This design was run with a modified .lib file in place of the original IHP SG13G2 PDK's. Gate delays, capacitances and power were changed (see the excerpt below), so these are not the results of the original IHP SG13G2. The PDK's .lef, .gds and wire RC files are unchanged.

[config.mk]
export PLATFORM = ihp-sg13g2
export DESIGN_NAME = pc_gen
export DESIGN_NICKNAME = d
export VERILOG_FILES = /design/src/rtl/pc_gen.sv
export SDC_FILE = /design/constraint.sdc
export NUM_CORES = 1
export LEC_CHECK = 0
export BUFFER_PORTS_ARGS = -buffer_cell sg13g2_buf_2
export CORE_MARGIN = 25
export CORE_UTILIZATION = 40
export CTS_BUF_LIST = sg13g2_buf_4
export CTS_CLUSTER_DIAMETER = 50
export DETAILED_ROUTE_END_ITERATION = 6
export LIB_FILES = /design/modified/sg13g2_stdcell_typ_1p20V_25C.lib
export PLACE_DENSITY = 0.68
export RECOVER_POWER = 100
export SLEW_MARGIN = 10
export SYNTH_ARGS = -nofsm -noshare
export SYNTH_HDL_FRONTEND = slang
export SYNTH_SLANG_ARGS = --single-unit
[constraint.sdc]
create_clock -name clk -period 1.7 [get_ports clk]
set_clock_uncertainty 0.1 [all_clocks]
set_input_delay 0.085 -clock clk [delete_from_list [all_inputs] [get_ports clk]]
set_output_delay 0.085 -clock clk [all_outputs]
set_load 0.02 [all_outputs]
[src/rtl/pc_gen.sv]
// Fetch PC generator: prioritised redirect/prediction mux feeding a registered fetch PC.
// Optional return-address stack compiled in with macro PC_GEN_RAS_EN (default build: no RAS).
module pc_gen #(
  parameter int                     PC_WIDTH  = 32,
  parameter logic [PC_WIDTH-1:0]    RESET_PC  = 32'h8000_0000,
  parameter int                     RAS_DEPTH = 4
) (
  input  logic                          clk,
  input  logic                          rst_n,
  input  logic                          DD_trap_i,
  input  logic [PC_WIDTH-1:0]           DD_trap_target_i,
  input  logic                          DD_mret_i,
  input  logic [PC_WIDTH-1:0]           DD_mret_target_i,
  input  logic                          DD_mispred_i,
  input  logic                          DD_jalr_i,
  input  logic [PC_WIDTH-1:0]           DD_jmp_i,
  input  logic                          F_ready_i,
  input  logic                          F_pred_taken_i,
  input  logic [PC_WIDTH-1:0]           F_pred_target_i,
  input  logic                          F_is_call_i,
  input  logic                          F_is_ret_i,
  output logic [PC_WIDTH-1:0]           F_PC_o,
  output logic                          F_valid_o,
  output logic [$clog2(RAS_DEPTH):0]    F_ras_count_o
);

  localparam int CW = $clog2(RAS_DEPTH) + 1;

  logic [PC_WIDTH-1:0] pc_q, pc_d;
  logic                valid_q, valid_d;
  logic [PC_WIDTH-1:0] pc_plus4;
  logic                accept;
  logic                redirect;
  logic                ras_hit;
  logic [PC_WIDTH-1:0] ras_top;
  logic [CW-1:0]       ras_count;

  assign accept   = valid_q & F_ready_i;
  assign redirect = DD_trap_i | DD_mret_i | DD_mispred_i | DD_jalr_i;
  assign pc_plus4 = pc_q + PC_WIDTH'(4);

`ifdef PC_GEN_RAS_EN
  localparam int PW = $clog2(RAS_DEPTH);

  logic [PC_WIDTH-1:0] ras_q [RAS_DEPTH];
  logic [PW-1:0]       top_q, top_d;
  logic [CW-1:0]       cnt_q, cnt_d;
  logic                wr_en;
  logic [PW-1:0]       wr_idx;
  logic                ras_nonempty;
  logic                do_call;
  logic                do_ret;

  assign ras_nonempty = (cnt_q != '0);
  assign ras_top      = ras_q[top_q];
  assign ras_hit      = F_is_ret_i & ras_nonempty;
  assign do_call      = accept & ~redirect & F_is_call_i;
  assign do_ret       = accept & ~redirect & F_is_ret_i & ras_nonempty;

  // top_q always points at the newest entry; a push into a full stack wraps onto the oldest
  always_comb begin
    top_d  = top_q;
    cnt_d  = cnt_q;
    wr_en  = 1'b0;
    wr_idx = top_q;
    if (valid_q && DD_trap_i) begin
      cnt_d = '0;
    end else if (do_ret && do_call) begin
      wr_en = 1'b1;
    end else if (do_ret) begin
      top_d = top_q - PW'(1);
      cnt_d = cnt_q - CW'(1);
    end else if (do_call) begin
      top_d  = top_q + PW'(1);
      wr_idx = top_q + PW'(1);
      wr_en  = 1'b1;
      if (cnt_q != CW'(RAS_DEPTH)) begin
        cnt_d = cnt_q + CW'(1);
      end
    end
  end

  always_ff @(posedge clk or negedge rst_n) begin
    if (!rst_n) begin
      top_q <= '0;
      cnt_q <= '0;
    end else begin
      top_q <= top_d;
      cnt_q <= cnt_d;
    end
  end

  // Entry contents are meaningless while the count says empty, so they carry no reset
  always_ff @(posedge clk) begin
    if (wr_en && rst_n) begin
      ras_q[wr_idx] <= pc_plus4;
    end
  end

  assign ras_count = cnt_q;
`else
  logic unused_ras_hints;

  assign unused_ras_hints = F_is_call_i ^ F_is_ret_i;
  assign ras_hit          = 1'b0;
  assign ras_top          = '0;
  assign ras_count        = '0;
`endif

  // The first edge after reset only raises valid; the reset PC is fetched before any redirect
  always_comb begin
    valid_d = 1'b1;
    pc_d    = pc_q;
    if (valid_q) begin
      if (DD_trap_i) begin
        pc_d = DD_trap_target_i;
      end else if (DD_mret_i) begin
        pc_d = DD_mret_target_i;
      end else if (DD_mispred_i || DD_jalr_i) begin
        pc_d = DD_jmp_i;
      end else if (accept && ras_hit) begin
        pc_d = ras_top;
      end else if (accept && F_pred_taken_i) begin
        pc_d = F_pred_target_i;
      end else if (accept) begin
        pc_d = pc_plus4;
      end
    end
  end

  always_ff @(posedge clk or negedge rst_n) begin
    if (!rst_n) begin
      pc_q    <= RESET_PC;
      valid_q <= 1'b0;
    end else begin
      pc_q    <= pc_d;
      valid_q <= valid_d;
    end
  end

  assign F_PC_o        = pc_q;
  assign F_valid_o     = valid_q;
  assign F_ras_count_o = ras_count;

endmodule

[ihp-sg13g2_excerpts/config.mk]
# Excerpt of ihp-sg13g2/config.mk
# A value set with ?= is a default, which the design's own settings replace.
export DONT_USE_CELLS += \
sg13g2_lgcp_1 \
sg13g2_sighold \
sg13g2_slgcp_1 \
sg13g2_dfrbp_2
export IO_PLACER_V ?= Metal2
export IO_PLACER_H ?= Metal3
export CORE_MARGIN ?= 17.5
export PLACE_DENSITY ?= 0.65
export MIN_ROUTING_LAYER    ?= Metal2
export MAX_ROUTING_LAYER    ?= Metal5
[ihp-sg13g2_excerpts/tech.lef]
# Excerpt of ihp-sg13g2/lef/sg13g2_tech.lef
LAYER Metal1
  TYPE ROUTING ;
  DIRECTION HORIZONTAL ;
  PITCH 0.42 ;
  WIDTH 0.16 ;
END Metal1
LAYER Metal2
  TYPE ROUTING ;
  DIRECTION VERTICAL ;
  PITCH 0.48 ;
  WIDTH 0.20 ;
END Metal2
LAYER Metal3
  TYPE ROUTING ;
  DIRECTION HORIZONTAL ;
  PITCH 0.42 ;
  WIDTH 0.20 ;
END Metal3
LAYER Metal4
  TYPE ROUTING ;
  DIRECTION VERTICAL ;
  PITCH 0.48 ;
  WIDTH 0.20 ;
END Metal4
LAYER Metal5
  TYPE ROUTING ;
  DIRECTION HORIZONTAL ;
  PITCH 0.42 ;
  WIDTH 0.20 ;
END Metal5
# Excerpt of ihp-sg13g2/lef/sg13g2_stdcell.lef
SITE CoreSite
  CLASS CORE ;
  SIZE 0.48 BY 3.78 ;
END CoreSite
[ihp-sg13g2_excerpts/setRC.tcl]
# Excerpt of ihp-sg13g2/setRC.tcl
# kohm/um and pF/um, for estimates until the routed wires are extracted.
set_layer_rc -layer Metal2 -resistance 2.53519E-03 -capacitance 1.69121E-04
set_layer_rc -layer Metal3 -resistance 1.54329E-03 -capacitance 1.82832E-04
set_layer_rc -layer Metal4 -resistance 6.31424E-04 -capacitance 1.66454E-04
set_layer_rc -layer Metal5 -resistance 6.84051E-04 -capacitance 8.57431E-05
set_wire_rc -signal -resistance 2.07259E-03 -capacitance 1.73072E-04
set_wire_rc -clock -resistance 2.48603E-03 -capacitance 1.44812E-04
[ihp-sg13g2_excerpts/modified/cells.lib]
/* modified .lib: these are not the original PDK's values */
/* Excerpt of the modified library that the flow read. Cells: for some kinds of gate, the type with
   the most instances after synthesis (run 1). Some cells of the worst setup path after layout (run
   1) are included. Delay tables are given for some arcs of that path, cut to the rows and columns
   near its slews and loads. Where several tables fit an arc's edges, the slowest sets its delay;
   tables that set no delay on this path are left out. Further tables are examples, with their first
   few index points only. Other cells, attributes and tables are omitted. */
/* /design/modified/sg13g2_stdcell_typ_1p20V_25C.lib (modified) */
library (sg13g2_stdcell_typ_1p20V_25C) {
  delay_model : table_lookup;
  capacitive_load_unit (1,pf);
  leakage_power_unit : "1pW";
  time_unit : "1ns";
  voltage_unit : "1V";
  nom_voltage : 1.2;
  power_lut_template (POWER_7x7ds1) {
    variable_1 : input_transition_time;
    variable_2 : total_output_net_capacitance;
  }
  lu_table_template (TIMING_DELAY_7x7ds1) {
    variable_1 : input_net_transition;
    variable_2 : total_output_net_capacitance;
  }
  power_lut_template (passive_POWER_7x1ds1) {
    variable_1 : input_transition_time;
  }
  cell (sg13g2_a21oi_1) {
    area : 9.072;
    cell_leakage_power : 313.667;
    pin (Y) {
      direction : "output";
      function : "!((A1*A2)+B1)";
      max_capacitance : 0.3;
      internal_power () {
        related_pin : "B1";
        rise_power (POWER_7x7ds1) {
          index_1 ("0.0186, 0.0966, 0.174");
          index_2 ("0.001, 0.0234");
          values ( \
            "0.0020284, 0.00243311", \
            "0.00197463, 0.00220801", \
            "0.00211392, 0.00213877" \
          );
        }
      }
    }
    pin (A1) {
      direction : "input";
      capacitance : 0.00244128;
    }
    pin (A2) {
      direction : "input";
      capacitance : 0.00247009;
    }
    pin (B1) {
      direction : "input";
      capacitance : 0.00233141;
    }
  }
  cell (sg13g2_a221oi_1) {
    area : 14.5152;
    pin (Y) {
      direction : "output";
      function : "!((A1*A2)+(B1*B2)+C1)";
      max_capacitance : 0.3;
      timing () {
        related_pin : "B1";
        timing_sense : negative_unate;
        timing_type : combinational;
        when : "(A1 * !A2 * B2 * !C1)";
        cell_rise (TIMING_DELAY_7x7ds1) {
          index_1 ("0.0186, 0.0966, 0.174");
          index_2 ("0.001, 0.0234");
          values ( \
            "0.0801659, 0.248835", \
            "0.102568, 0.273798", \
            "0.118932, 0.29561" \
          );
        }
      }
    }
    pin (A1) {
      direction : "input";
      capacitance : 0.00240291;
    }
    pin (A2) {
      direction : "input";
      capacitance : 0.002432;
    }
    pin (B1) {
      direction : "input";
      capacitance : 0.00236887;
    }
    pin (B2) {
      direction : "input";
      capacitance : 0.00244668;
    }
    pin (C1) {
      direction : "input";
      capacitance : 0.00231328;
    }
  }
  cell (sg13g2_and2_1) {
    area : 9.072;
    cell_leakage_power : 239.441;
    pin (X) {
      direction : "output";
      function : "(A*B)";
      max_capacitance : 0.3;
      timing () {
        related_pin : "A";
        timing_sense : positive_unate;
        timing_type : combinational;
        cell_rise (TIMING_DELAY_7x7ds1) {
          index_1 ("0.0186, 0.0966, 0.174");
          index_2 ("0.001, 0.0234, 0.039");
          values ( \
            "0.0769051, 0.156695, 0.207391", \
            "0.114245, 0.195164, 0.245772", \
            "0.138749, 0.220626, 0.271496" \
          );
        }
      }
    }
    pin (A) {
      direction : "input";
      capacitance : 0.00188149;
    }
    pin (B) {
      direction : "input";
      capacitance : 0.00187673;
    }
  }
  cell (sg13g2_buf_1) {
    area : 7.2576;
    cell_leakage_power : 241.594;
    pin (X) {
      direction : "output";
      function : "A";
      max_capacitance : 0.3;
    }
    pin (A) {
      direction : "input";
      capacitance : 0.00190125;
    }
  }
  cell (sg13g2_dfrbpq_1) {
    area : 48.9888;
    cell_leakage_power : 684.091;
    pin (Q) {
      direction : "output";
      function : "IQ";
      max_capacitance : 0.3;
      timing () {
        related_pin : "CLK";
        timing_sense : non_unate;
        timing_type : rising_edge;
        cell_rise (TIMING_DELAY_7x7ds1) {
          index_1 ("0.0186, 0.0966, 0.174");
          index_2 ("0.001, 0.0234, 0.039");
          values ( \
            "0.135991, 0.192754, 0.230439", \
            "0.168678, 0.225941, 0.263727", \
            "0.19101, 0.248168, 0.285944" \
          );
        }
      }
    }
    pin (CLK) {
      direction : "input";
      capacitance : 0.00213265;
      internal_power () {
        rise_power (passive_POWER_7x1ds1) {
          index_1 ("0.0186, 0.0966, 0.174");
          values ( \
            "0.0112677, 0.0108737, 0.0109006" \
          );
        }
      }
    }
    pin (D) {
      direction : "input";
      capacitance : 0.00109311;
    }
    pin (RESET_B) {
      direction : "input";
      capacitance : 0.00391673;
    }
    ff (IQ,IQN) {
      clear : "RESET_B'";
      clocked_on : "CLK";
      next_state : "D";
    }
  }
  cell (sg13g2_dlygate4sd3_1) {
    area : 16.3296;
    pin (X) {
      direction : "output";
      function : "A";
      max_capacitance : 0.3;
      timing () {
        related_pin : "A";
        timing_sense : positive_unate;
        timing_type : combinational;
        cell_rise (TIMING_DELAY_7x7ds1) {
          index_1 ("0.0186, 0.0966, 0.174, 0.3294");
          index_2 ("0.001, 0.0234");
          values ( \
            "0.365754, 0.448332", \
            "0.408809, 0.491428", \
            "0.440614, 0.523145", \
            "0.489032, 0.571757" \
          );
        }
      }
    }
    pin (A) {
      direction : "input";
      capacitance : 0.00126147;
    }
  }
  cell (sg13g2_inv_1) {
    area : 5.4432;
    cell_leakage_power : 95.1348;
    pin (Y) {
      direction : "output";
      function : "!(A)";
      max_capacitance : 0.3;
      timing () {
        related_pin : "A";
        timing_sense : negative_unate;
        timing_type : combinational;
        cell_rise (TIMING_DELAY_7x7ds1) {
          index_1 ("0.0186, 0.0966");
          index_2 ("0.001, 0.0234");
          values ( \
            "0.0236494, 0.0976314", \
            "0.0458084, 0.146486" \
          );
        }
      }
    }
    pin (A) {
      direction : "input";
      capacitance : 0.00220794;
    }
  }
  cell (sg13g2_mux2_1) {
    area : 18.144;
    cell_leakage_power : 325.167;
    pin (X) {
      direction : "output";
      function : "(!S*A0)+(S*A1)";
      max_capacitance : 0.3;
      timing () {
        related_pin : "A0";
        timing_sense : positive_unate;
        timing_type : combinational;
        cell_rise (TIMING_DELAY_7x7ds1) {
          index_1 ("0.0186, 0.0966, 0.174");
          index_2 ("0.001, 0.0234, 0.039");
          values ( \
            "0.0909821, 0.172309, 0.223429", \
            "0.13188, 0.213591, 0.264821", \
            "0.159711, 0.24245, 0.293845" \
          );
        }
      }
    }
    pin (A0) {
      direction : "input";
      capacitance : 0.00261372;
    }
    pin (A1) {
      direction : "input";
      capacitance : 0.00271153;
    }
    pin (S) {
      direction : "input";
      capacitance : 0.00474729;
    }
  }
  cell (sg13g2_nand2_1) {
    area : 7.2576;
    cell_leakage_power : 117.806;
    pin (Y) {
      direction : "output";
      function : "!(A*B)";
      max_capacitance : 0.3;
    }
    pin (A) {
      direction : "input";
      capacitance : 0.00227988;
    }
    pin (B) {
      direction : "input";
      capacitance : 0.00235271;
    }
  }
  cell (sg13g2_nand4_1) {
    area : 10.8864;
    pin (Y) {
      direction : "output";
      function : "!(A*B*C*D)";
      max_capacitance : 0.3;
      timing () {
        related_pin : "A";
        timing_sense : negative_unate;
        timing_type : combinational;
        cell_fall (TIMING_DELAY_7x7ds1) {
          index_1 ("0.0966, 0.174");
          index_2 ("0.001, 0.0234");
          values ( \
            "0.0691256, 0.223686", \
            "0.0844135, 0.251278" \
          );
        }
      }
    }
    pin (A) {
      direction : "input";
      capacitance : 0.00226811;
    }
    pin (B) {
      direction : "input";
      capacitance : 0.00237817;
    }
    pin (C) {
      direction : "input";
      capacitance : 0.00239297;
    }
    pin (D) {
      direction : "input";
      capacitance : 0.00236948;
    }
  }
  cell (sg13g2_nor2_1) {
    area : 7.2576;
    cell_leakage_power : 162.53;
    pin (Y) {
      direction : "output";
      function : "!(A+B)";
      max_capacitance : 0.3;
    }
    pin (A) {
      direction : "input";
      capacitance : 0.00243254;
    }
    pin (B) {
      direction : "input";
      capacitance : 0.00233525;
    }
  }
  cell (sg13g2_nor3_1) {
    area : 9.072;
    pin (Y) {
      direction : "output";
      function : "!(A+B+C)";
      max_capacitance : 0.3;
      timing () {
        related_pin : "C";
        timing_sense : negative_unate;
        timing_type : combinational;
        cell_rise (TIMING_DELAY_7x7ds1) {
          index_1 ("0.0186, 0.0966");
          index_2 ("0.001, 0.0234, 0.039");
          values ( \
            "0.0593676, 0.276375, 0.423918", \
            "0.0863222, 0.308146, 0.456268" \
          );
        }
      }
    }
    pin (A) {
      direction : "input";
      capacitance : 0.00240878;
    }
    pin (B) {
      direction : "input";
      capacitance : 0.00241781;
    }
    pin (C) {
      direction : "input";
      capacitance : 0.00231901;
    }
  }
  cell (sg13g2_o21ai_1) {
    area : 9.072;
    cell_leakage_power : 182.362;
    pin (Y) {
      direction : "output";
      function : "!((A1+A2)*B1)";
      max_capacitance : 0.3;
      timing () {
        related_pin : "A1";
        timing_sense : negative_unate;
        timing_type : combinational;
        cell_rise (TIMING_DELAY_7x7ds1) {
          index_1 ("0.0186, 0.0966, 0.174");
          index_2 ("0.001, 0.0234");
          values ( \
            "0.0748625, 0.250462", \
            "0.10679, 0.286756", \
            "0.12755, 0.317817" \
          );
        }
      }
      internal_power () {
        related_pin : "B1";
        rise_power (POWER_7x7ds1) {
          index_1 ("0.0186, 0.0966, 0.174");
          index_2 ("0.001, 0.0234");
          values ( \
            "0.00236481, 0.00308194", \
            "0.00215065, 0.00275236", \
            "0.0023577, 0.00255036" \
          );
        }
      }
    }
    pin (A1) {
      direction : "input";
      capacitance : 0.00249495;
    }
    pin (A2) {
      direction : "input";
      capacitance : 0.00247204;
    }
    pin (B1) {
      direction : "input";
      capacitance : 0.00237513;
    }
  }
  cell (sg13g2_or3_1) {
    area : 12.7008;
    pin (X) {
      direction : "output";
      function : "(A+B+C)";
      max_capacitance : 0.3;
      timing () {
        related_pin : "B";
        timing_sense : positive_unate;
        timing_type : combinational;
        cell_fall (TIMING_DELAY_7x7ds1) {
          index_1 ("0.174, 0.3294");
          index_2 ("0.001, 0.0234, 0.039");
          values ( \
            "0.14705, 0.210825, 0.242779", \
            "0.173591, 0.240127, 0.272499" \
          );
        }
      }
    }
    pin (A) {
      direction : "input";
      capacitance : 0.00264611;
    }
    pin (B) {
      direction : "input";
      capacitance : 0.00257818;
    }
    pin (C) {
      direction : "input";
      capacitance : 0.00245114;
    }
  }
  cell (sg13g2_or4_1) {
    area : 14.5152;
    cell_leakage_power : 206.021;
    pin (X) {
      direction : "output";
      function : "(A+B+C+D)";
      max_capacitance : 0.3;
    }
    pin (A) {
      direction : "input";
      capacitance : 0.00263961;
    }
    pin (B) {
      direction : "input";
      capacitance : 0.00254709;
    }
    pin (C) {
      direction : "input";
      capacitance : 0.00251368;
    }
    pin (D) {
      direction : "input";
      capacitance : 0.00242994;
    }
  }
  cell (sg13g2_tiehi) {
    area : 7.2576;
    cell_leakage_power : 130.649;
    pin (L_HI) {
      direction : "output";
      function : "1";
    }
  }
  cell (sg13g2_xnor2_1) {
    area : 14.5152;
    cell_leakage_power : 535.609;
    pin (Y) {
      direction : "output";
      function : "!(A^B)";
      max_capacitance : 0.3;
      timing () {
        related_pin : "A";
        timing_sense : non_unate;
        timing_type : combinational;
        cell_rise (TIMING_DELAY_7x7ds1) {
          index_1 ("0.0186, 0.0966, 0.174");
          index_2 ("0.001, 0.0234, 0.039");
          values ( \
            "0.0456927, 0.156589, 0.232131", \
            "0.0688278, 0.18361, 0.259458", \
            "0.0831996, 0.206948, 0.283452" \
          );
        }
      }
    }
    pin (A) {
      direction : "input";
      capacitance : 0.00421634;
    }
    pin (B) {
      direction : "input";
      capacitance : 0.00381623;
    }
  }
}
Results with the modified .lib:
Word level (Yosys, flattened, before mapping):

Index checks and enable logic that the tools add are counted.

* add/subtract/negate cells: 1
* $mul: 0
* divide/modulo/power cells: 0
* order comparisons: 0
* eq/ne operators: 0
* shifts and indexed selects: 0
* multiplexer cells: 5
* bitwise gates (word level): 1
* reduce and logical (&&, ||, !) cells: 4

Operators by type and width (count)
* two-way mux 32 bit: 5
* adder 32 x 3 -> 32 bit (second input constant): 1
* nonzero test 5 bit: 1
* AND reduction 2 bit: 1
* bitwise AND 1 bit: 1
* logical AND 1 bit: 1
* logical OR 1 bit: 1

* bits in registers: 33
* latch bits: 0
* RAM bits: 0
* ROM bits: 0
* output and inout bits: 36
* logic and storage cells: 13
* memories kept: 0

Logic depth before layout (Yosys ltp):

Gate-level depths: netlist (run 1).

* depth in word-level cells: 6
* mapped depth: 8
* gate-level depth less buffers: 5

Worst setup path after synthesis (run 1):

No wires, ideal clock.

* path kind: reg2reg
* start point: register pc_q[3], in the netlist F_PC_o[3]
* end point: register pc_q[30], in the netlist F_PC_o[30]
* setup time: 110 ps
* arrival time: 1213 ps
* required time: 1490 ps
* path slack: 277 ps
* cell stages (with the launch flop): 9
* path buffers: 3
* clock period less this slack: 1423 ps
* path through: dfrbpq_1 -> buf_8 -> and4_1 -> buf_8 -> and4_2 -> buf_8 -> nand4_1 -> mux2_1 -> nand4_1

* cells in the longest elaborated chain, start to end: 6

Ends and longest elaborated chain
* from (decl): line 29 `logic [PC_WIDTH-1:0] pc_q, pc_d;`
* from (signal assigned): line 136 `pc_q <= pc_d;`
* adder 32 x 3 -> 32 bit: line 40 `assign pc_plus4 = pc_q + PC_WIDTH'(4);`
* two-way mux 32 bit: line 125 `end else if (accept) begin`
* two-way mux 32 bit: line 123 `end else if (accept && F_pred_taken_i) begin`
* two-way mux 32 bit: line 119 `end else if (DD_mispred_i || DD_jalr_i) begin`
* two-way mux 32 bit: line 117 `end else if (DD_mret_i) begin`
* two-way mux 32 bit: line 115 `if (DD_trap_i) begin`

Every way passes these cells. The select of a mux whose other input is x is not followed.
A chain may end at the register's enable or synchronous reset.

Final worst setup path (run 1):

* start point: register pc_q[2], in the netlist F_PC_o[2]
* end point: register pc_q[11], in the netlist F_PC_o[11]

The elaborated chain is that of the path after synthesis.

The excerpt's cells in the synthesized netlist (run 1):

Instances and area
* a21oi_1: count 47, area 426.4 um^2
* o21ai_1: count 44, area 399.2 um^2
* nand2_1: count 42, area 304.8 um^2
* buf_1: count 35, area 254.0 um^2
* dfrbpq_1: count 33, area 1616.6 um^2
* inv_1: count 28, area 152.4 um^2
* nand4_1: count 27, area 293.9 um^2
* nor2_1: count 27, area 196.0 um^2
* a221oi_1: count 25, area 362.9 um^2
* and2_1: count 18, area 163.3 um^2
* nor3_1: count 13, area 117.9 um^2
* mux2_1: count 10, area 181.4 um^2
* or4_1: count 5, area 72.6 um^2
* xnor2_1: count 5, area 72.6 um^2
* or3_1: count 3, area 38.1 um^2
* tiehi: count 1, area 7.3 um^2
* types not in the excerpt (18): count 131, area 1422.3 um^2
* total: count 494, area 6081.6 um^2

Slew, load and delay along the final worst setup path (run 1):

Loads are pin plus wire capacitance. Wire resistance can move a delay away from a plain table lookup.

* path kind: reg2reg
* launch clock arrival: 0.2374 ns

Arcs
* dfrbpq_1: timing arc CLK to Q, edge in and out rise to rise, input wire delay 0.0000 ns, slew at the input 0.0429 ns, fanout 2, load 0.0073 pF, cell delay 0.1623 ns, arrival at the output 0.3996 ns
* buf_1: timing arc A to X, edge in and out rise to rise, input wire delay 0.0000 ns, slew at the input 0.0348 ns, fanout 7, load 0.0297 pF, cell delay 0.1481 ns, arrival at the output 0.5478 ns
* nand4_1: timing arc A to Y, edge in and out rise to fall, input wire delay 0.0003 ns, slew at the input 0.1344 ns, fanout 3, load 0.0190 pF, cell delay 0.2053 ns, arrival at the output 0.7534 ns
* or3_1: timing arc B to X, edge in and out fall to fall, input wire delay 0.0004 ns, slew at the input 0.2013 ns, fanout 4, load 0.0129 pF, cell delay 0.1859 ns, arrival at the output 0.9397 ns
* nor3_1: timing arc C to Y, edge in and out fall to rise, input wire delay 0.0001 ns, slew at the input 0.0544 ns, fanout 1, load 0.0042 pF, cell delay 0.1030 ns, arrival at the output 1.0429 ns
* a221oi_1: timing arc C1 to Y, edge in and out rise to fall, input wire delay 0.0000 ns, slew at the input 0.1030 ns, fanout 1, load 0.0062 pF, cell delay 0.0578 ns, arrival at the output 1.1007 ns
* a221oi_1: timing arc B1 to Y, edge in and out fall to rise, input wire delay 0.0001 ns, slew at the input 0.0759 ns, fanout 1, load 0.0049 pF, cell delay 0.1261 ns, arrival at the output 1.2269 ns
* dlygate4sd3_1: timing arc A to X, edge in and out rise to rise, input wire delay 0.0000 ns, slew at the input 0.1079 ns, fanout 1, load 0.0032 pF, cell delay 0.4215 ns, arrival at the output 1.6484 ns

* arrival time: 1.6484 ns
* required time: 1.7374 ns
* path slack: 0.0889 ns

Results with the modified .lib:
==> results.sh, run 1 <==
export IMPL_antenna_violations_before_repair=0
export IMPL_min_from="DD_mret_target_i[18]"
export IMPL_arrival_ps=1650
export IMPL_yosys_top_cells_count="47 x sg13g2_a21oi_1, 44 x sg13g2_o21ai_1, 42 x sg13g2_nand2_1"
export IMPL_run_status="finished with violations"
export IMPL_timing_hold_ws_ps=-0.976
export IMPL_timing_final_setup_violations=0
export IMPL_ios=174
export IMPL_clock_root_buffer="sg13g2_buf_4"
export IMPL_insertedDiodeCount=0
export IMPL_sequential_element_share_of_the_synthesized_area_pct=26.6
export IMPL_grt_pass1_wl_mm=32.7
export IMPL_type_of_origin_of_the_critical_path="register"
export IMPL_number_of_max_fanout_violations_in_the_final_report=0
export IMPL_routabilityCongestion=0.585
export IMPL_start_util_pct=41.1
export IMPL_clockBufferDepth=2
export IMPL_hold_crit_class="in -> reg"
export IMPL_regToRegStartpoint="F_PC_o[2]"
export IMPL_gr_usage_all_layers_pct=9.59
export IMPL_syn_cell_area_um2=6080
export IMPL_violated_checks="negative hold slack"
export IMPL_p_total_w=0.00242
export IMPL_max_slew_worst_pin_slew_ps=367
export IMPL_grt_pass1_vias=4449
export IMPL_grt_overflow=0
export IMPL_postSynthCellCount=494
export IMPL_dp_hpwl_mm=18.5
export IMPL_synth_mux_area_fraction_pct=2.98
export IMPL_powerDensity_nw_per_um2=295
export IMPL_post_route_drc_count=0
export IMPL_die_height_um=173
export IMPL_criticalPathCategory="reg -> reg"
export IMPL_timing_hold_violations_final=1
export IMPL_slew_headroom_pct=85.4
export IMPL_reg2reg_depth=7
export IMPL_ys_dominant_reg_cell="sg13g2_dfrbpq_1"
export IMPL_vias=4492
export IMPL_synth_warnings=1
export IMPL_placedCellCount=672
export IMPL_postSynthRegisterBits=33
export IMPL_cp_max_fo=7
export IMPL_final_min_clock_period_ps=1610
export IMPL_avgSynthCellArea_um2=12.3
export IMPL_detail_route_vias_per_cell=6.24
export IMPL_post_synth_and_or_nand_nor_area_fraction_pct=35.6
export IMPL_worst_ep_required_ps=1740
export IMPL_wl_per_cell_um=30.9
export IMPL_finalWirelength_mm=22.2
export IMPL_firstDrtPassIters=5
export IMPL_core_box_area_um2=14800
export IMPL_rsz0062_at_grt="false"
export IMPL_cts_htree_levels=3
export IMPL_timing_fmax_mhz=621
export IMPL_synth_top_area_share_pct=26.6
export IMPL_cts_sinks=33
export IMPL_net_total_in_the_final_layout=853
export IMPL_capture_endpoint_of_the_worst_hold_path="F_PC_o[18]"
export IMPL_synth_area_leaders="sg13g2_dfrbpq_1 27%, sg13g2_a21oi_1 7.0%, sg13g2_o21ai_1 6.6%"
export IMPL_setup_ws_ps=88.9
export IMPL_die_width_um=173
export IMPL_clk_latency_ps=240
export IMPL_floorplan_die_area_um2=30000
export IMPL_yosys_cell_count_top_type="sg13g2_a21oi_1"
export IMPL_synth_comb_area_leader="simple AND/OR/NAND/NOR gates"
export IMPL_postCtsSetupRepairBufs=0
export IMPL_worstReg2RegEnd="F_PC_o[11]"
export IMPL_post_layout_nonfiller_instances=720
export IMPL_synth_xor_area_share_pct=1.91
export IMPL_timing_max_transition_violations_final=0
export IMPL_peakVddDrop_uv=4390
export IMPL_pre_cts_ws_ps=178
export IMPL_leakage_power_figure_nw=973
export IMPL_post_route_period_util_pct=94.8
export IMPL_placementRows=32
export IMPL_portBuffers=168
export IMPL_pin_count_of_the_biggest_net_entering_global_routing=9
export IMPL_cts_reportedPaths_clkPinSlew_ps=40
export IMPL_layout_area_overhead_vs_synth_pct=35.1
export IMPL_taps=0
export IMPL_max_cap_viol_count=0
export IMPL_synth_area_leader_cell="sg13g2_dfrbpq_1"
export IMPL_post_synth_num_cell_types=34
export IMPL_final_layout_size_suffix_gt1_share_pct=20.8
export IMPL_rrSetupSlack_ps=90
export IMPL_layout_core_utilization_pct=55.5
export IMPL_drt_antenna_violating_nets=0
export IMPL_critPathCaptureType="register"
export IMPL_hold_path_cell_count=3
export IMPL_detailedRoute_firstIterationViolations=311
export IMPL_setup_total_negative_slack_ps=0
export IMPL_cts_inserted_buffers=9
export IMPL_synth_compound_area_share_pct=22.3
export IMPL_num_fill_cells=907
export IMPL_cts_tree="built"
logic make-up (layout without fill, tap and decap cells):
kind of cell / after synthesis / in the layout
xor gates and xnor gates: 8 / 8
and+or+nand+nor: 230 / 230
other: 2 / 4
buffers and inverters: 81 / 305
AOI/OAI and AO/OA: 130 / 130
DFF: 33 / 33
muxes: 10 / 10
metrics by stage:
stage	cell area [um2]	hold slack, ps
after CTS	8280	1.10
after detailed placement	7590	177
after floorplan	6100	69.4
after global routing	8220	3.85
after global placement	7590	178
final	8220	-0.976
registers in the layout (all words and copies together), names as in the netlist:
| name | cells |
|---|---|
| F_PC_o | 32 |
| F_valid_o | 1 |
placed cells by master, fill, tap and decap left out, drive strengths merged:
master       instances
dfrbpq              33
and4                 9
nor4                10
a21oi               47
tielo                3
a221oi              25
or3                  3
inv                 35
o21ai               44
nand2b              19
buf                238
and2                18
or2                  3
or4                  5
nand3               41
nand4               27
dlygate4sd3         32
mux2                10
and3                 8
a22oi                6
xnor2                5
nand2               42
a21o                 8
nor2b                3
nor3                13
tiehi                1
xor2                 3
nor2                28
nand3b               1
final cells by class:
cell class              count  area [um2]  share of cell area (%)
multi-input cells         378        3820                    46.4
flip-flops and latches     33        1620                    19.7
clock buffers               9         131                    1.59
tie cells                   4        29.0                   0.353
inverters                  28         152                    1.86
repair buffers            261        2430                    29.6
clock inverters             7        38.1                   0.464
critical path, stage by stage (launching register included):
cell	delay (ps)
sg13g2_dfrbpq_1	160
sg13g2_buf_1	150
sg13g2_nand4_1	210
sg13g2_or3_1	190
sg13g2_nor3_1	100
sg13g2_a221oi_1	60
sg13g2_a221oi_1	130
sg13g2_dlygate4sd3_1	420
what timing repair did:
| action | CTS | global route |
|---|---|---|
| endpoints found under the setup margin | 0 | 5 |
| gates resized for setup | 0 | 2 |
| hold buffers | 32 | 0 |
| endpoints found under the hold margin | 20 | 0 |
how the worst max path moves through the flow:
stage	startpoint	endpoint	slack, ps	cells past startpoint
floorplan	F_PC_o[3]	F_PC_o[30]	280	8
global placement	F_PC_o[4]	F_PC_o[25]	210	5
detailed placement	F_PC_o[3]	F_PC_o[25]	180	5
finish	F_PC_o[2]	F_PC_o[11]	90	7
global route	F_PC_o[9]	F_PC_o[11]	4	7
CTS	F_valid_o	F_PC_o[2]	80	7
routing by layer:
metal	wire, um	share of wire (%)	global-route usage [%]
Metal4	1090	4.9	0.438
Metal2	11100	50	23.8
Metal5	0	0	0
Metal3	10000	45	15.1
power breakdown:
part           total [W]  internal, W  switching [W]
Sequential       0.00126      0.00118      0.0000803
Combinational   0.000699     0.000358       0.000342
Clock           0.000462     0.000252       0.000209
Power figures use the tool's default switching activity.
==> run 2, diff against run 1 <==
--- a/config.mk
+++ b/config.mk
@@ -5,6 +5,7 @@
 export SDC_FILE = /design/constraint.sdc
 export NUM_CORES = 1
 export LEC_CHECK = 0
+export ABC_AREA = 1
 export BUFFER_PORTS_ARGS = -buffer_cell sg13g2_buf_2
 export CORE_MARGIN = 25
 export CORE_UTILIZATION = 40
@@ -12,8 +13,9 @@
 export CTS_CLUSTER_DIAMETER = 50
 export DETAILED_ROUTE_END_ITERATION = 6
 export LIB_FILES = /design/modified/sg13g2_stdcell_typ_1p20V_25C.lib
-export PLACE_DENSITY = 0.68
+export PLACE_DENSITY = 0.7
 export RECOVER_POWER = 100
+export SKIP_CTS_REPAIR_TIMING = 1
 export SLEW_MARGIN = 10
 export SYNTH_ARGS = -nofsm -noshare
 export SYNTH_HDL_FRONTEND = slang
Results with the modified .lib:
==> run 2 against run 1 <==
Compared with the run above: the flow finishes with violations (negative setup slack); die area decreased by 7.1%; sequential power about the same; via count fell by 12%; power fell by 1.4%; worst setup slack got worse by 360 ps; sequential share of layout area rose by 0.78 points; critical path depth up 13.
==> results.sh, run 2 <==
export IMPL_run_status="finished with violations"
export IMPL_violated_checks="negative setup slack"
export IMPL_start_util_pct=41.6
export IMPL_hold_path_cell_count=5
export IMPL_cts_htree_levels=3
export IMPL_gr_usage_all_layers_pct=8.81
export IMPL_yosys_top_cells_count="70 x sg13g2_o21ai_1, 69 x sg13g2_a21oi_1, 69 x sg13g2_inv_1"
export IMPL_portBuffers=168
export IMPL_timing_hold_violations_final=0
export IMPL_routabilityCongestion=0.611
export IMPL_layout_area_overhead_vs_synth_pct=44.8
export IMPL_finalWirelength_mm=19.4
export IMPL_ys_dominant_reg_cell="sg13g2_dfrbpq_1"
export IMPL_vias=3961
export IMPL_setup_total_negative_slack_ps=-1950
export IMPL_cts_sinks=33
export IMPL_dp_hpwl_mm=15.9
export IMPL_cts_tree="built"
export IMPL_detailed_place_area_um2=7120
export IMPL_final_common_cell="sg13g2_buf_2"
export IMPL_final_layout_size_suffix_gt1_share_pct=24.4
export IMPL_die_height_um=167
export IMPL_largest_reg_flops=32
export IMPL_timing_fmax_mhz=507
export IMPL_firstDrtPassIters=4
export IMPL_reg2reg_depth=20
export IMPL_powerDensity_nw_per_um2=301
export IMPL_post_synth_num_cell_types=29
export IMPL_slew_headroom_pct=84.5
export IMPL_critPathCaptureType="register"
export IMPL_timing_final_setup_violations=10
export IMPL_synth_area_leader_cell="sg13g2_dfrbpq_1"
export IMPL_clockBufferDepth=2
export IMPL_cts_reportedPaths_clkPinSlew_ps=40
export IMPL_core_box_area_um2=13200
export IMPL_postSynthCellCount=456
export IMPL_drt_antenna_violating_nets=0
export IMPL_clock_root_buffer="sg13g2_buf_4"
export IMPL_setup_ws_ps=-272
export IMPL_final_design_area_no_fill_um2=7930
export IMPL_die_width_um=167
export IMPL_syn_cell_area_um2=5480
export IMPL_pin_count_of_the_biggest_net_entering_global_routing=9
export IMPL_grt_pass1_wl_mm=27.6
export IMPL_grt_pass1_vias=3950
export IMPL_max_slew_worst_pin_slew_ps=390
export IMPL_synth_top_area_share_pct=29.5
export IMPL_postSynthRegisterBits=33
export IMPL_taps=0
export IMPL_net_total_in_the_final_layout=854
export IMPL_num_fill_cells=778
export IMPL_avgSynthCellArea_um2=12.0
export IMPL_max_cap_viol_count=0
export IMPL_wl_per_cell_um=26.9
export IMPL_cp_max_fo=3
export IMPL_floorplan_die_area_um2=27900
export IMPL_criticalPathCategory="reg -> reg"
export IMPL_timing_max_transition_violations_final=0
export IMPL_yosys_cell_count_top_type="sg13g2_o21ai_1"
export IMPL_clk_latency_ps=230
export IMPL_final_min_clock_period_ps=1970
export IMPL_grt_overflow=0
export IMPL_synth_area_leaders="sg13g2_dfrbpq_1 30%, sg13g2_o21ai_1 12%, sg13g2_a21oi_1 11%"
export IMPL_sequential_element_share_of_the_synthesized_area_pct=29.5
export IMPL_pre_cts_ws_ps=-268
export IMPL_detailedRoute_firstIterationViolations=300
export IMPL_detail_route_vias_per_cell=5.49
export IMPL_ios=174
export IMPL_arrival_ps=2000
export IMPL_insertedDiodeCount=0
export IMPL_placementRows=30
export IMPL_type_of_origin_of_the_critical_path="register"
export IMPL_worst_ep_required_ps=1730
export IMPL_synth_warnings=1
export IMPL_post_route_period_util_pct=116
export IMPL_post_route_drc_count=0
export IMPL_antenna_violations_before_repair=0
export IMPL_number_of_max_fanout_violations_in_the_final_report=0
export IMPL_rsz0062_at_grt="true"
export IMPL_peakVddDrop_uv=8160
export IMPL_cts_inserted_buffers=9
export IMPL_most_common_layout_cells="136 x sg13g2_buf_2, 104 x sg13g2_buf_1, 76 x sg13g2_inv_1, 70 x sg13g2_o21ai_1, 68 x sg13g2_a21oi_1"
export IMPL_leakage_power_figure_nw=807
export IMPL_layout_core_utilization_pct=60.2
export IMPL_hold_crit_class="in -> reg"
run 2: cell count changes after synthesis, moves of 9 or more:
cell / delta
sg13g2_nor2_1: -13
sg13g2_a21oi_1: +22
sg13g2_nand3_1: -19
sg13g2_mux2_1: -10
sg13g2_a22oi_1: +15
sg13g2_xnor2_1: +11
sg13g2_inv_1: +41
sg13g2_o21ai_1: +26
sg13g2_buf_1: -20
sg13g2_a221oi_1: -21
sg13g2_and2_1: -18
sg13g2_nand4_1: -17
sg13g2_nor4_1: -9
run 2: metal layers:
layer | vias up | routed length [um] | global-route usage, %
Metal5 | - | 0 | 0
Metal2 | 1794 | 9550 | 20.3
Metal3 | 88 | 9270 | 15.3
Metal1 | 2079 | - | -
Metal4 | 0 | 590 | 0.0635
run 2: report_power, final:
| group | total [W] | switching (W) | internal (W) |
|---|---|---|---|
| clock | 0.000430 | 0.000178 | 0.000251 |
| combinational | 0.000729 | 0.000346 | 0.000383 |
| sequential | 0.00123 | 0.0000493 | 0.00118 |
| total | 0.00239 | 0.000574 | 0.00181 |
run 2: final timing paths:
path,start,end,slack (ps)
max,F_PC_o[3],F_PC_o[28],-270
max in group asynchronous,rst_n,F_PC_o[9],510
min in group asynchronous,rst_n,F_PC_o[19],460
max reg2reg,F_PC_o[3],F_PC_o[28],-270
min,DD_mret_target_i[3],F_PC_o[3],4
min reg2reg,F_PC_o[31],F_PC_o[31],160
run 2: final cells by class:
type                    count  area [um2]  area share, %
tie cells                   4        29.0          0.366
inverters                  72         401           5.06
clock inverters             7        38.1          0.480
clock buffers               9         131           1.65
flip-flops and latches     33        1620           20.5
repair buffers            280        2640           33.3
multi-input cells         316        3070           38.7
run 2: logic make-up after synthesis:
family                 synth area share [%]
AO/OA/AOI/OAI                          30.2
XOR/XNOR                               4.24
buffers and inverters                  14.6
flip-flops                             29.5
other                                 0.265
AND/OR/NAND/NOR                        21.2
run 2: through the flow:
stage	std cells	power [W]	hold WS, ps
final	721	0.00239	3.71
after global routing	721	0.00252	1.74
after CTS	678	0.00235	-75.0
after detailed placement	662	0.00191	149
after global placement	662	0.00190	146
after floorplan	458	0.00159	69.4
run 2: critical path, stage by stage, from the launching register on:
cell and delay (ps):
sg13g2_dfrbpq_2 160, sg13g2_nand3_1 90, sg13g2_nor2b_2 70, sg13g2_nand4_1 110, sg13g2_nor2b_2 80, sg13g2_nand4_1 120, sg13g2_nor2b_2 80, sg13g2_nand4_1 120
sg13g2_nor2b_2 80, sg13g2_nand4_1 120, sg13g2_nor2b_2 90, sg13g2_nand3_1 100, sg13g2_nor3_2 140, sg13g2_nand3b_1 130, sg13g2_buf_1 110, sg13g2_nand2_2 30
sg13g2_nand2_2 30, sg13g2_nand2b_2 30, sg13g2_nand2_2 30, sg13g2_nand2b_2 30, sg13g2_a21oi_2 30
==> run 3, diff against run 2 <==
--- a/config.mk
+++ b/config.mk
@@ -7,13 +7,15 @@
 export LEC_CHECK = 0
 export ABC_AREA = 1
 export BUFFER_PORTS_ARGS = -buffer_cell sg13g2_buf_2
+export CELL_PAD_IN_SITES_DETAIL_PLACEMENT = 1
+export CELL_PAD_IN_SITES_GLOBAL_PLACEMENT = 1
 export CORE_MARGIN = 25
-export CORE_UTILIZATION = 40
+export CORE_UTILIZATION = 35
 export CTS_BUF_LIST = sg13g2_buf_4
 export CTS_CLUSTER_DIAMETER = 50
 export DETAILED_ROUTE_END_ITERATION = 6
 export LIB_FILES = /design/modified/sg13g2_stdcell_typ_1p20V_25C.lib
-export PLACE_DENSITY = 0.7
+export PLACE_DENSITY_LB_ADDON = 0.1
 export RECOVER_POWER = 100
 export SKIP_CTS_REPAIR_TIMING = 1
 export SLEW_MARGIN = 10
Results with the modified .lib:
==> run 3 against run 2 <==
Compared with the run above: the flow finishes with violations (negative hold slack, negative setup slack); combinational power increased by 2%; sequential share of layout area about the same; count of clock-buffer cells in the layout did not move; critical path depth is 1 lower; maximum frequency is 1.7% lower; register-to-register slack worse by 30 ps; largest cell class unchanged.
==> results.sh, run 3 (synthesis results as in run 2) <==
export IMPL_run_status="finished with violations"
export IMPL_violated_checks="negative hold slack, negative setup slack"
export IMPL_antenna_violations_before_repair=0
export IMPL_grt_overflow=0
export IMPL_largest_reg_flops=32
export IMPL_cts_htree_levels=3
export IMPL_post_route_drc_count=0
export IMPL_type_of_origin_of_the_critical_path="register"
export IMPL_post_layout_nonfiller_instances=722
export IMPL_clock_root_buffer="sg13g2_buf_4"
export IMPL_cp_cell_sequence="nand3_1, nor2b_2, nand4_1, nor2b_2, nand4_1, nor2b_2, nand4_1, nor2b_2, nand4_1, nor2b_2, nand4_1, nor3_2, nand4_1, nand3_1, nand2_1, nand2_2, nand2_2, nand2_2, nand2_2"
export IMPL_ios=174
export IMPL_post_route_period_util_pct=118
export IMPL_slowest_delay_ps=170
export IMPL_timing_max_transition_violations_final=0
export IMPL_cp_max_fo=3
export IMPL_core_box_area_um2=15000
export IMPL_detailedRoute_firstIterationViolations=200
export IMPL_cts_tree="built"
export IMPL_powerDensity_nw_per_um2=307
export IMPL_rsz0062_at_grt="true"
export IMPL_leakage_power_figure_nw=895
export IMPL_number_of_max_fanout_violations_in_the_final_report=0
export IMPL_timing_hold_ws_ps=-8.59
export IMPL_placementRows=32
export IMPL_arrival_ps=2060
export IMPL_clockBufferDepth=2
export IMPL_portBuffers=168
export IMPL_pin_count_of_the_biggest_net_entering_global_routing=9
export IMPL_gr_usage_all_layers_pct=9.12
export IMPL_timing_final_setup_violations=12
export IMPL_crit_path_max_delay_family="simple AND/OR/NAND/NOR gates"
export IMPL_slew_headroom_pct=82.4
export IMPL_hold_crit_class="in -> reg"
export IMPL_cpMaxStageDelayCell="sg13g2_nor3_2"
export IMPL_timing_fmax_mhz=498
export IMPL_grt_pass1_wl_mm=31.1
export IMPL_final_layout_size_suffix_gt1_share_pct=25.1
export IMPL_criticalPathCategory="reg -> reg"
export IMPL_die_height_um=175
export IMPL_cts_inserted_buffers=9
export IMPL_vias=4089
export IMPL_insertedDiodeCount=0
export IMPL_worst_ep_required_ps=1750
export IMPL_layout_area_overhead_vs_synth_pct=44.7
export IMPL_start_util_pct=36.4
export IMPL_clk_latency_ps=240
export IMPL_timing_hold_violations_final=5
export IMPL_firstDrtPassIters=4
export IMPL_detail_route_vias_per_cell=5.66
export IMPL_cts_reportedPaths_clkPinSlew_ps=50
export IMPL_critPathCaptureType="register"
export IMPL_max_cap_viol_count=0
export IMPL_placedCellCount=663
export IMPL_wl_per_cell_um=30.8
export IMPL_final_common_cell="sg13g2_buf_2"
export IMPL_finalWirelength_mm=22.3
export IMPL_die_width_um=175
export IMPL_floorplan_die_area_um2=30700
export IMPL_final_min_clock_period_ps=2010
export IMPL_pre_cts_ws_ps=-346
export IMPL_taps=0
export IMPL_setup_ws_ps=-307
export IMPL_peakVddDrop_uv=6140
export IMPL_most_common_layout_cells="139 x sg13g2_buf_2, 105 x sg13g2_buf_1, 76 x sg13g2_inv_1, 70 x sg13g2_o21ai_1, 68 x sg13g2_a21oi_1"
export IMPL_grt_pass1_vias=4094
export IMPL_path_buf_inv=0
export IMPL_dp_hpwl_mm=18.3
export IMPL_cpMostUsedCell="sg13g2_nand4_1"
export IMPL_routabilityCongestion=0.572
export IMPL_net_total_in_the_final_layout=855
export IMPL_max_slew_worst_pin_slew_ps=441
export IMPL_cts_sinks=33
export IMPL_drt_antenna_violating_nets=0
==> run 3: changes by cell type in the layout (fill, tap and decap cells not counted) <==
| cell | previous run | this run |
|---|---|---|
| sg13g2_buf_1 | 104 | 105 |
| sg13g2_buf_2 | 136 | 139 |
| sg13g2_nor2_1 | 14 | 12 |
| sg13g2_dlygate4sd3_1 | 40 | 37 |
| sg13g2_nor2_2 | 0 | 2 |
==> run 3: path summary, 6_finish.rpt <==
| check | slack, ps | depth (start not counted) | start | to |
|---|---|---|---|---|
| min in group asynchronous | 480 | 2 | rst_n | F_PC_o[14] |
| setup reg to reg | -310 | 19 | F_PC_o[2] | F_PC_o[31] |
| max in group asynchronous | 540 | 4 | rst_n | F_PC_o[22] |
| hold / removal | -9 | 4 | DD_trap_target_i[9] | F_PC_o[9] |
| hold reg to reg | 170 | 2 | F_PC_o[0] | F_PC_o[0] |
| setup / recovery | -310 | 19 | F_PC_o[2] | F_PC_o[31] |
==> run 3: per-layer routing <==
metal	GRT usage (%)	share of wire [%]	routed length [um]	up-vias
Metal1	-	-	-	2083
Metal4	0.101	2.8	629	0
Metal3	13.9	42	9240	114
Metal5	0	0	0	-
Metal2	23.6	56	12400	1892
==> run 3: area by class of cell <==
class	count	area [um2]
fill	1201	7110
sequential	33	1620
tie	4	29.0
clock inverter	7	38.1
clock buffer	9	131
inverter	72	401
timing repair buffer	281	2630
multi-input combinational	316	3080
==> run 3: worst min-delay path, cell delays in order <==
cell and delay (ps):
sg13g2_buf_2 60, sg13g2_nand2b_1 60, sg13g2_nand4_1 40, sg13g2_o21ai_1 50
==> run 3: per-stage QoR <==
| stage | cell area (um2) | hold slack [ps] | TNS [ps] | total power [W] | utilization, % |
|---|---|---|---|---|---|
| final | 7920 | -8.59 | -2620 | 0.00243 | 52.7 |
| after global routing | 7920 | 1.49 | -5460 | 0.00256 | 52.7 |
| after CTS | 7300 | -82.8 | -2840 | 0.00238 | 48.6 |
| after detailed placement | 7130 | 160 | -2740 | 0.00193 | 47.4 |
| after global placement | 7130 | 146 | -1160 | 0.00192 | 47.4 |
| after floorplan | 5500 | 69.4 | -2070 | 0.00159 | - |
==> run 3: power by group <==
group | total, W | internal (W) | switching [W]
Sequential | 0.00123 | 0.00118 | 0.0000535
Clock | 0.000454 | 0.000251 | 0.000202
Combinational | 0.000743 | 0.000378 | 0.000365
